<file path="src/rtl/instr_fetch_unit.sv">
// Non-pipelined instruction fetch stage: PC register, imem request/response sequencing, instruction hand-off.
// Optional feature macro: FETCH_MISALIGN_TRAP_EN (trap misaligned redirect targets instead of aligning them).
module instr_fetch_unit #(
  parameter logic [31:0] RESET_PC  = 32'h0000_0000,
  parameter logic [31:0] NOP_INSTR = 32'h0000_0013
) (
  input  logic        clk,
  input  logic        rst_n,
  output logic        imem_req_valid,
  input  logic        imem_req_ready,
  output logic [31:0] imem_req_addr,
  input  logic        imem_rsp_valid,
  input  logic [31:0] imem_rsp_data,
  output logic        instr_valid,
  input  logic        instr_ready,
  output logic [31:0] instr,
  output logic [6:0]  opcode,
  output logic [2:0]  funct_3,
  output logic [6:0]  funct_7,
  output logic [31:0] pc,
  output logic [31:0] pc_plus_4,
  input  logic        pc_src,
  input  logic [31:0] pc_target,
  output logic        fetch_fault
);

  typedef enum logic [2:0] {
    ST_IDLE  = 3'd0,
    ST_REQ   = 3'd1,
    ST_WAIT  = 3'd2,
    ST_HOLD  = 3'd3,
    ST_FAULT = 3'd4
  } state_t;

  state_t      state_r;
  state_t      state_s;
  logic [31:0] pc_r;
  logic [31:0] pc_s;
  logic [31:0] instr_r;
  logic [31:0] instr_s;
  logic [31:0] pc_inc_s;
  logic        req_valid_r;
  logic        instr_valid_r;

  assign pc_inc_s = pc_r + 32'd4;

  // Next-state, next-PC and instruction capture.
  always_comb begin
    state_s = state_r;
    pc_s    = pc_r;
    instr_s = instr_r;
    case (state_r)
      ST_IDLE: begin
        state_s = ST_REQ;
      end
      ST_REQ: begin
        if (imem_req_ready) begin
          state_s = ST_WAIT;
        end else begin
          state_s = ST_REQ;
        end
      end
      ST_WAIT: begin
        if (imem_rsp_valid) begin
          instr_s = imem_rsp_data;
          state_s = ST_HOLD;
        end else begin
          state_s = ST_WAIT;
        end
      end
      ST_HOLD: begin
        if (instr_ready) begin
          if (pc_src) begin
`ifdef FETCH_MISALIGN_TRAP_EN
            // The raw target is kept in pc so a debugger can see what faulted.
            pc_s = pc_target;
            if (pc_target[1:0] != 2'b00) begin
              state_s = ST_FAULT;
            end else begin
              state_s = ST_REQ;
            end
`else
            pc_s    = pc_target & 32'hFFFF_FFFC;
            state_s = ST_REQ;
`endif
          end else begin
            pc_s    = pc_inc_s;
            state_s = ST_REQ;
          end
        end else begin
          state_s = ST_HOLD;
        end
      end
      ST_FAULT: begin
        state_s = ST_FAULT;
      end
      default: begin
        state_s = ST_IDLE;
      end
    endcase
  end

  // State, PC, instruction and registered handshake outputs.
  always_ff @(posedge clk) begin
    if (!rst_n) begin
      state_r       <= ST_IDLE;
      pc_r          <= RESET_PC;
      instr_r       <= NOP_INSTR;
      req_valid_r   <= 1'b0;
      instr_valid_r <= 1'b0;
    end else begin
      state_r       <= state_s;
      pc_r          <= pc_s;
      instr_r       <= instr_s;
      req_valid_r   <= (state_s == ST_REQ);
      instr_valid_r <= (state_s == ST_HOLD);
    end
  end

`ifdef FETCH_MISALIGN_TRAP_EN
  logic fault_r;

  // Sticky fault flag, cleared only by reset.
  always_ff @(posedge clk) begin
    if (!rst_n) begin
      fault_r <= 1'b0;
    end else begin
      fault_r <= (state_s == ST_FAULT);
    end
  end

  assign fetch_fault = fault_r;
`else
  assign fetch_fault = 1'b0;
`endif

  assign imem_req_valid = req_valid_r;
  assign imem_req_addr  = pc_r;
  assign instr_valid    = instr_valid_r;
  assign instr          = instr_r;
  assign opcode         = instr_r[6:0];
  assign funct_3        = instr_r[14:12];
  assign funct_7        = instr_r[31:25];
  assign pc             = pc_r;
  assign pc_plus_4      = pc_inc_s;

endmodule

</file>
<file path="config.mk">
export PLATFORM = asap7
export DESIGN_NAME = instr_fetch_unit
export DESIGN_NICKNAME = d
export VERILOG_FILES = /design/src/rtl/instr_fetch_unit.sv
export SDC_FILE = /design/constraint.sdc
export NUM_CORES = 1
export LEC_CHECK = 0
export ABC_CLOCK_PERIOD_IN_PS = 760
export BUFFER_PORTS_ARGS = -buffer_cell BUFx4_ASAP7_75t_R
export CAP_MARGIN = 20
export CORE_MARGIN = 1.2
export CORE_UTILIZATION = 53
export CORNER = WC
export CTS_CLUSTER_SIZE = 12
export DETAILED_ROUTE_END_ITERATION = 10
export PLACE_DENSITY = 0.88
export RECOVER_POWER = 100
export SYNTH_ARGS = -nofsm -noshare
export SYNTH_HDL_FRONTEND = slang
export SYNTH_SLANG_ARGS = --single-unit
</file>
<file path="constraint.sdc">
# times in ps, capacitances in fF
create_clock -name clk -period 760 [get_ports clk]
set_clock_uncertainty 5 [all_clocks]
set_input_delay 152 -clock clk [delete_from_list [all_inputs] [get_ports clk]]
set_output_delay 152 -clock clk [all_outputs]
set_load 0.5 [all_outputs]
</file>
-- Word-level counts from Yosys, hierarchy flattened
Index checks and enable logic that the tools add are counted.
- flip-flop bits (word level): 69
- output and inout bits: 148
- add/sub/neg operators: 1
- equal/unequal tests: 6
- mux-type cells: 5
- reduce and logical (&&, ||, !) cells: 3
- operators by type and width (kind ; number):
    $add A32 B3 Y32 const B ; 1
    $mux W32 ; 1
    $pmux W3 S5 ; 1
    $eq A3 B2 Y1 const B ; 3
    $eq A3 B1 Y1 const B ; 2
    $mux W2 ; 2
    $reduce_and A2 Y1 ; 2
    $eq A3 B3 Y1 const B ; 1
    $logic_not A3 Y1 ; 1
    $mux W1 ; 1

-- Logic depth before layout (Yosys ltp)
Gate-level depths: netlist (run 1).
- depth in word-level cells: 3
- depth in mapped cells: 8

-- Worst setup path after synthesis (run 1)
OpenSTA, ideal clock, no wires.
- path kind: reg-to-output
- start point: reg pc_r[2] (netlist: imem_req_addr[2])
- end point: out pc_plus_4[24]
- data arrival time: 426.2 ps
- required time: 603.0 ps
- setup slack: 176.8 ps
- stages on the path, launching flop included: 8
- path through: DFFHQNx1 -> OR5x1 -> BUFx3 -> OR4x1 -> BUFx3 -> OR2x2 -> OA21x2 -> NOR2x1
- cells in the longest elaborated chain, start to end: 1
- RTL lines (item ; RTL line ; text):
    start, declared ; 37 ; logic [31:0] pc_r;
    start signal, assigned ; 113 ; pc_r <= pc_s;
    $add A32 B3 Y32 ; 45 ; assign pc_inc_s = pc_r + 32'd4;
    end, declared ; 21 ; output logic [31:0] pc_plus_4,
No other way between the ends.

-- Worst setup path in the final report (run 1)
- start point: reg pc_r[5] (netlist: imem_req_addr[5])
- end point: out pc_plus_4[30]
Same word-level chain as after synthesis.

==> flow_summary.ini, run 1 <==
[route]
viasPerCell = 6.928
postRouteAntennaNets = 0
drt_iter0_markers = 143
vias = 5175
routedWlPerCell_um = 2.131
m4_wirelength_um = 227
wirelength_mm = 1.592
wl_m2_um = 598
drc_errors = 0
wl_m3_um = 681
drt_pre_antenna_iters = 2

[layout]
nNetsFinal = 734
fill_cells = 598
fin_area_um2 = 79.27
fin_util = 0.7006
instances_no_fill = 747
antenna_cells = 0
syn_to_final_growth_pct = 27.51
drive_gt1_frac = 0.5037

[synthesis]
async_flop_share = 0
synth_seq_cells = 67
synth_common_cells = BUFx2, INVx1, DFFHQNx1, NAND2x1, OA211x2
ys.flop_type = DFFHQNx1
synth.avg_cell_area_um2 = 0.1116
ys_seq_area_frac = 0.3143
yosys.area_share.simple = 0.2338
synth_cell_types = 28
synth_compound_area_frac = 0.1939
ys_warn_count = 1
synth_top_area_share = 0.3143
synth_most_common_cell = BUFx2
synth_xor_area_frac = 0.05722
synthCells = 557
synthTopCellsByArea = DFFHQNx1, BUFx2, OA211x2
synth_comb_area_leader = simple AND/OR/NAND/NOR gates
synthAdderAreaFrac = 0
syn_area_um2 = 62.17
yosys.area.top_type = DFFHQNx1

[worst_setup_path]
endpoint_kind = output port
critPathBufInv = 1
crit_cells = 6
critPathMostFrequentCell = OR5x1
cp_slowest_cell = OR5x1
reg2reg_slack_ps = 231
r2r-start = state_r[2]
start_kind = flop
worstSetupPathType = flop to output port
r2r_end = instr[0]
crit_family = simple AND/OR/NAND/NOR gates
cp.required_ps = 603
cp_max_fo = 8
crit_arrival_ps = 580
max_stage_delay_ps = 112
r2r_cells = 5
cp_cell_sequence = OR5x1 -> OR5x1 -> OR4x1 -> OAI21x1 -> AND2x2 -> BUFx4

[placement]
place_inst = 728
dp_hpwl_mm = 1.210
place_congestion = 0.5622
port_buffers = 208
place_area_um2 = 77.13

[power_and_ir_drop]
leakage_nw = 1415
power_uw = 186.3
worst_ir_drop_vdd_mv = 1.613
powerDensity_mw_per_mm2 = 2350

[min_path]
hold_path_end = state_r[2]
hold_depth = 1
hold_start = state_r[0]
hold_class = flop to flop

[job]
max_cap_viol_count = 0

[grt]
grt_overflow_total = 0
grt_max_degree = 72
grt_pass1_wl_mm = 2.471
grt_pass1_vias = 4799
track_usage = 0.1066

[cts]
h-tree-depth = 3
clockRootBuffer = BUFx4
clkTransAtPathRegs_ps = 34
cts_tree = built
cts_buffer_depth = 2
cts_inserted_buffers = 9
clkLatencyLatePin_ps = 91
clock-sinks = 67

[sta]
rsz0062_at_grt = false
setup_tns_ps = 0
relSlewSlack = -0.2895
setup_viol = 0
period_minus_slack_ps = 737.1
worst_pin_slew_ps = 412.6
final_hold_viol_count = 0
slew_viol_final = 137
period_share = 0.9698
max_freq_mhz = 1357

[floorplan]
die_w_um = 13.23
start_util = 0.5494
die_area_um2 = 175.0
num_rows = 39
coreArea_um2 = 113.2
ios = 218
chipHeight_um = 13.23

[outcome]
violations = max-slew violations
status = finished, violations left
## per-layer routing
layer | GRT usage | vias to the layer above | part of all wire
M4 | 0.05439 | 95 | 0.14
M6 | 0 | 0 | 0
M5 | 0.03829 | 0 | 0.053
M1 | - | 1976 | -
M7 | 0 | - | 0
M3 | 0.1842 | 446 | 0.43
M2 | 0.2502 | 2658 | 0.38
## flip-flops by register name (all words and copies together), names as in the netlist
name	flops
imem_req_addr	30
imem_req_valid	1
instr	32
instr_valid	1
state_r	3
## cell type report
type	instances	area (um2)	share of cell area
clock buffers	14	1.866	0.02354
repair buffers	216	21.78	0.2748
well taps	78	2.274	0.02869
flip-flops and latches	67	19.54	0.2465
multi-input cells	290	30.15	0.3804
inverters	73	3.208	0.04046
tie cells	7	0.3062	0.003862
clock inverters	2	0.1458	0.001839
## layout by cell type (no fill, tap or decap), drive strengths merged
master and instances:
BUF 230, INV 75, DFFHQN 67, NAND2 44
OA211 44, OR3 28, AO21 27, OR4 25
OA21 21, XNOR2 21, NOR2 13, AND2 11
AND4 11, AND3 10, OR2 7, OAI21 7
TIELO 7, OR5 6, AOI21 4, AO32 4
AO22 2, NOR3 1, XOR2 1, AO31 1
AOI211 1, AND5 1
## worst max-delay path by stage
| stage | slack [ps] | to | startpoint |
|---|---|---|---|
| detailed placement | 101 | pc_plus_4[30] | imem_req_addr[3] |
| CTS | 8 | pc_plus_4[30] | imem_req_addr[4] |
| global route | 7 | pc_plus_4[30] | imem_req_addr[5] |
| finish | 23 | pc_plus_4[30] | imem_req_addr[5] |
| global placement | 107 | pc_plus_4[30] | imem_req_addr[3] |
| floorplan | 177 | pc_plus_4[24] | imem_req_addr[2] |
## worst register-to-register path: cells and delay by family, from the launching register on
family	cells	stage delay, ps
buf+inv	2	223
flops	1	99
simple gates	2	152
compound gates	1	29
## logic make-up after synthesis
| group | Yosys count |
|---|---|
| buffers and inverters | 199 |
| other | 1 |
| AOI/OAI and AO/OA | 111 |
| and+or+nand+nor | 157 |
| DFF | 67 |
| xor gates and xnor gates | 22 |
## power by group
group	internal [mW]	switching, mW	leakage (nW)
Sequential	0.0859	0.00215	174
Clock	0.0368	0.0298	35.8
Combinational	0.0191	0.0111	1200
Total	0.142	0.0431	1410
## metrics by stage
step / setup slack (ps) / hold slack, ps
after global placement: 107.4 / 89.67
after global routing: 6.991 / 91.28
after floorplan: 176.8 / 87.79
after CTS: 8.427 / 86.02
after detailed placement: 101.4 / 92.02
final: 22.94 / 87.88
## timing repair
action,CTS,global route
pin swaps,0,1
hold buffers,0,0
gates resized for setup,1,0
endpoints found under the hold margin,0,0
setup endpoints to repair,1,2
setup buffers,1,2
No activity file was read; power rests on OpenSTA's default activity.
==> inputs of run 2 (changes only) <==
CELL_PAD_IN_SITES_DETAIL_PLACEMENT = 0   (was not set)
CELL_PAD_IN_SITES_GLOBAL_PLACEMENT = 2   (was not set)
CORE_UTILIZATION = 30   (was 53)
PLACE_DENSITY = not set   (was 0.88)
PLACE_DENSITY_LB_ADDON = 0.1   (was not set)
==> run 2 against run 1 <==
  * The run now ends clean
  * Clock-buffer cell count fell by 1
  * Worst hold slack better by 5.9 ps
  * Via count decreased by 3.7%
  * Sequential power hardly changed
  * Critical endpoint unchanged
==> flow_summary.ini, run 2 (synthesis results as in run 1) <==
[grt]
grt_max_degree = 43
track_usage = 0.07253
grt_pass1_vias = 4906
grt_pass1_wl_mm = 2.581
grt_overflow_total = 0

[worst_setup_path]
r2r_cells = 5
r2r_end = instr[0]
max_stage_delay_ps = 112
cp_slowest_cell = OR5x2
crit_family = simple AND/OR/NAND/NOR gates
critPathBufInv = 1
cp.required_ps = 603
reg2reg_slack_ps = 205
cp_max_fo = 8
start_kind = flop
r2r-start = state_r[2]
crit_cells = 6
worstSetupPathType = flop to output port
endpoint_kind = output port
crit_arrival_ps = 579
cp_cell_sequence = OR5x1 -> OR5x2 -> OR4x1 -> OAI21x1 -> AND2x2 -> BUFx4

[sta]
max_freq_mhz = 1359
period_minus_slack_ps = 735.8
period_share = 0.9682
setup_tns_ps = 0
relSlewSlack = 0.1487
rsz0062_at_grt = false
worst_pin_slew_ps = 272.4
setup_viol = 0
slew_viol_final = 0
final_hold_viol_count = 0

[cts]
cts_buffer_depth = 2
clkLatencyLatePin_ps = 92
cts_hold_repair.buffers = 0
cts_inserted_buffers = 9
clock-sinks = 67
clkTransAtPathRegs_ps = 36
cts_tree = built
h-tree-depth = 3
clockRootBuffer = BUFx4

[floorplan]
ios = 218
coreArea_um2 = 200.9
start_util = 0.3094
num_rows = 52
die_w_um = 16.80
die_area_um2 = 282.1
chipHeight_um = 16.80

[min_path]
hold_start = state_r[0]
hold_class = flop to flop
hold_path_end = state_r[2]
hold_depth = 1

[placement]
place_congestion = 0.5332
dp_hpwl_mm = 1.317
place_area_um2 = 78.16
port_buffers = 208

[layout]
antenna_cells = 0
largest_reg_flops = 32
nNetsFinal = 736
seqCellArea_um2 = 19.54
drive_gt1_frac = 0.5045
fill_cells = 1080
layout_commonest_cell = BUFx4
fin_area_um2 = 80.19
multi_input_area_um2 = 30.17
final_cell_mix = BUFx4, INVx1, DFFHQNx1, NAND2x1, OA211x2
syn_to_final_growth_pct = 28.99

[power_and_ir_drop]
powerDensity_mw_per_mm2 = 2350
worst_ir_drop_vdd_mv = 0.8499
leakage_nw = 1418
power_uw = 188.5

[route]
postRouteAntennaNets = 0
drt_iter0_markers = 70
drc_errors = 0
wl_m3_um = 748
m4_wirelength_um = 155
viasPerCell = 6.439
wirelength_mm = 1.742
vias = 4984
wl_m2_um = 722
routedWlPerCell_um = 2.251
drt_pre_antenna_iters = 3

[job]
max_cap_viol_count = 0

[outcome]
status = completed
[run 2: cell types whose count changed in the layout (fill, tap and decap cells not counted), sizes merged]
cell  previous run  this run
BUF            230       231
[run 2: how the worst max path moves through the flow]
stage                                start             to  slack (ps)
after floorplan           imem_req_addr[2]  pc_plus_4[24]         177
after global placement    imem_req_addr[3]  pc_plus_4[30]         100
after detailed placement  imem_req_addr[3]  pc_plus_4[30]         100
after CTS                 imem_req_addr[4]  pc_plus_4[30]           3
after global routing      imem_req_addr[6]  pc_plus_4[30]         0.2
final                     imem_req_addr[5]  pc_plus_4[30]          24
[run 2: worst register-to-register path, stage delays in order, from the launching register on]
cell      delay, ps
DFFHQNx1        101
INVx1            44
OR4x1           100
BUFx2           168
OR2x2            85
AO21x1           29
[run 2: through the flow]
step / std cells / hold WS, ps / utilization / setup slack [ps]
6_report: 774 / 93.76 / 0.3991 / 24.18
5_1_grt: 774 / 96.56 / 0.3991 / 0.1736
4_1_cts: 773 / 93.83 / 0.3996 / 3.130
3_5_place_dp: 757 / 93.78 / 0.3890 / 99.99
3_3_place_gp: 757 / 91.92 / 0.3890 / 100.2
2_1_floorplan: 563 / 87.79 / - / 176.8
[run 2: final cells by class]
type	count	area share
tap	104	0.03782
clock inverter	2	0.001818
tie	7	0.003818
inverter	73	0.03982
multi-input combinational	290	0.3762
timing repair buffer	218	0.2735
sequential	67	0.2436
clock buffer	13	0.02345
[run 2: timing repair]
action | CTS | global route
setup buffers | 1 | 1
cloned | 0 | 0
setup endpoints to repair | 3 | 6
endpoints found under the hold margin | 0 | 0
resized for setup | 1 | 0
pin swaps | 0 | 1
[run 2: layer usage]
| layer | track usage | up-vias | part of all wire |
|---|---|---|---|
| M2 | 0.1606 | 2560 | 0.41 |
| M4 | 0.02911 | 129 | 0.089 |
| M3 | 0.1339 | 313 | 0.43 |
| M6 | 0 | 0 | 0 |
| M7 | 0 | - | 0 |
| M5 | 0.03262 | 2 | 0.067 |
| M1 | - | 1980 | - |
[run 2: where the power goes]
group	internal (mW)	leakage [nW]	switching, mW	total [mW]
sequential	0.0858	174	0.00214	0.0882
combinational	0.0190	1210	0.0112	0.0314
clock	0.0383	37.2	0.0306	0.0690
total	0.143	1420	0.0440	0.188
==> inputs of run 3 (changes only) <==
PLACE_DENSITY = 0.95   (was not set)
PLACE_DENSITY_LB_ADDON = not set   (was 0.1)
SLEW_MARGIN = 10   (was not set)
==> run 3 against run 2 <==
  * The flow now finishes with violations (max-slew violations)
  * Register-to-register slack lost 16 ps
  * Sequential power is essentially flat
  * Largest power group unchanged
  * Total power increased by 6.6%
  * Die area stayed put
  * Clock power rose by 18%
  * Via count grew 2.3%
  * Wire length decreased by 1.3%
  * Setup slack better by 1.8 ps
  * Largest cell class unchanged
  * Final cell count is 0.39% higher
  * Maximum frequency increased by 0.24%
  * Utilization rose by 0.32 points
==> flow_summary.ini, run 3 (synthesis results as in run 1) <==
[cts]
clock-sinks = 67
clkLatencyLatePin_ps = 92
cts_inserted_buffers = 9
clkTransAtPathRegs_ps = 36
cts_buffer_depth = 2
h-tree-depth = 3
cts_hold_repair.buffers = 0
clockRootBuffer = BUFx4
cts_tree = built

[power_and_ir_drop]
power_frac_seq = 0.439
p_sw_uw = 43.95
sw_frac_of_total = 0.2188
p_clk_frac = 0.404
worst_ir_drop_vdd_mv = 0.7838
p_int_uw = 155.5
leakage_nw = 1433
powerDensity_mw_per_mm2 = 2485
power_uw = 200.8
comb_power_share = 0.157

[layout]
final_cell_mix = BUFx4, INVx1, DFFHQNx1, NAND2x1, OA211x2
nNetsFinal = 738
fill_cells = 968
drive_gt1_frac = 0.5067
largest_reg_flops = 32
antenna_cells = 0
syn_to_final_growth_pct = 30.02
layout_commonest_cell = BUFx4
instances_no_fill = 777

[placement]
place_inst = 755
port_buffers = 208
dp_hpwl_mm = 1.293
post-place-ws_ps = 94.58
place_congestion = 0.5289

[outcome]
violations = max-slew violations
status = finished, violations left

[worst_setup_path]
endpoint_kind = output port
cp.required_ps = 603
r2r_end = instr[1]
cp_max_fo = 6
start_kind = flop
max_stage_delay_ps = 109
cp_cell_sequence = OR5x1 -> OR5x2 -> BUFx2 -> NOR2x1 -> XNOR2x2 -> BUFx4
cp_slowest_cell = OR5x2
crit_arrival_ps = 577
reg2reg_slack_ps = 189
worstSetupPathType = flop to output port
r2r-start = state_r[0]
r2r_cells = 5

[floorplan]
ios = 218
chipHeight_um = 16.80
num_rows = 52
die_w_um = 16.80
start_util = 0.3094
coreArea_um2 = 200.9
die_area_um2 = 282.1

[sta]
max_freq_mhz = 1362
rsz0062_at_grt = false
worst_pin_slew_ps = 348.6
period_share = 0.9659
slew_viol_final = 127
postLayoutSetupSlackWorst_ps = 25.94
relSlewSlack = -0.08948
setup_tns_ps = 0
period_minus_slack_ps = 734.1
setup_viol = 0
final_hold_viol_count = 0

[min_path]
hold_depth = 1
hold_class = flop to flop
hold_start = state_r[2]
hold_path_end = state_r[0]

[route]
wl_m2_um = 662
drt_iter0_markers = 91
postRouteAntennaNets = 0
wirelength_mm = 1.719
viasPerCell = 6.561
m4_wirelength_um = 179
vias = 5098
top_layer = M5
wl_m3_um = 775
drt_pre_antenna_iters = 4
routedWlPerCell_um = 2.212
drc_errors = 0

[grt]
grt_max_degree = 72
grt_pass1_vias = 4856
grt_overflow_total = 0
track_usage = 0.07175
grt_pass1_wl_mm = 2.594

[job]
max_cap_viol_count = 0
run 3: changes by cell type in the layout (fill, tap and decap cells not counted):
| cell | change |
|---|---|
| INVx3 | -2 |
| BUFx2 | +3 |
| BUFx24 | +1 |
| BUFx5 | +1 |
| BUFx4f | +1 |
| BUFx4 | -1 |
run 3: stage by stage:
step / util / hold WS, ps / area (um2)
2_1_floorplan: - / 87.79 / 62.43
3_3_place_gp: 0.3883 / 90.47 / 78.02
3_5_place_dp: 0.3883 / 92.94 / 78.02
4_1_cts: 0.4012 / 89.96 / 80.61
5_1_grt: 0.4023 / 93.35 / 80.83
6_report: 0.4023 / 89.40 / 80.83
run 3: metal layers:
layer / GRT usage / vias to the layer above
M4: 0.03202 / 124
M5: 0.02889 / 0
M2: 0.1544 / 2627
M7: 0 / -
M1: - / 1986
M6: 0 / 0
M3: 0.1363 / 361
run 3: critical path: cells and delay by family, from the launching register on:
| family | cells | cell delay, ps |
|---|---|---|
| and+or+nand+nor | 3 | 239 |
| buffers and inverters | 2 | 83 |
| DFF | 1 | 98 |
| xor gates and xnor gates | 1 | 63 |
run 3: power groups by stage:
stage,sequential (mW),clock (mW),combinational (mW)
3_5_place_dp,0.0915,0,0.0315
4_1_cts,0.0881,0.0829,0.0317
5_1_grt,0.0883,0.0855,0.0333
3_3_place_gp,0.0914,0,0.0313
6_report,0.0882,0.0811,0.0315
2_1_floorplan,0.0911,0,0.0182
run 3: how the worst max path moves through the flow:
stage                     startpoint            end  depth (start not counted)
floorplan           imem_req_addr[2]  pc_plus_4[24]                          7
global placement    imem_req_addr[3]  pc_plus_4[30]                          6
detailed placement  imem_req_addr[3]  pc_plus_4[30]                          6
CTS                 imem_req_addr[4]  pc_plus_4[30]                          6
global route        imem_req_addr[6]  pc_plus_4[30]                          6
finish              imem_req_addr[6]  pc_plus_4[17]                          6
run 3: area by class of cell:
class	instances	area, um2	area share
Tap cell	104	3.033	0.03752
Sequential cell	67	19.54	0.2417
Multi-Input combinational cell	290	30.17	0.3732
Tie cell	7	0.3062	0.003788
Clock buffer	16	2.508	0.03102
Inverter	73	3.193	0.03950
Timing Repair Buffer	220	22.09	0.2733
run 3: what timing repair did:
action,4_1_cts,5_1_grt
setup buffers,1,5
endpoints found under the hold margin,0,0
pin swaps,0,2
setup endpoints to repair,5,7
gates resized for setup,1,0
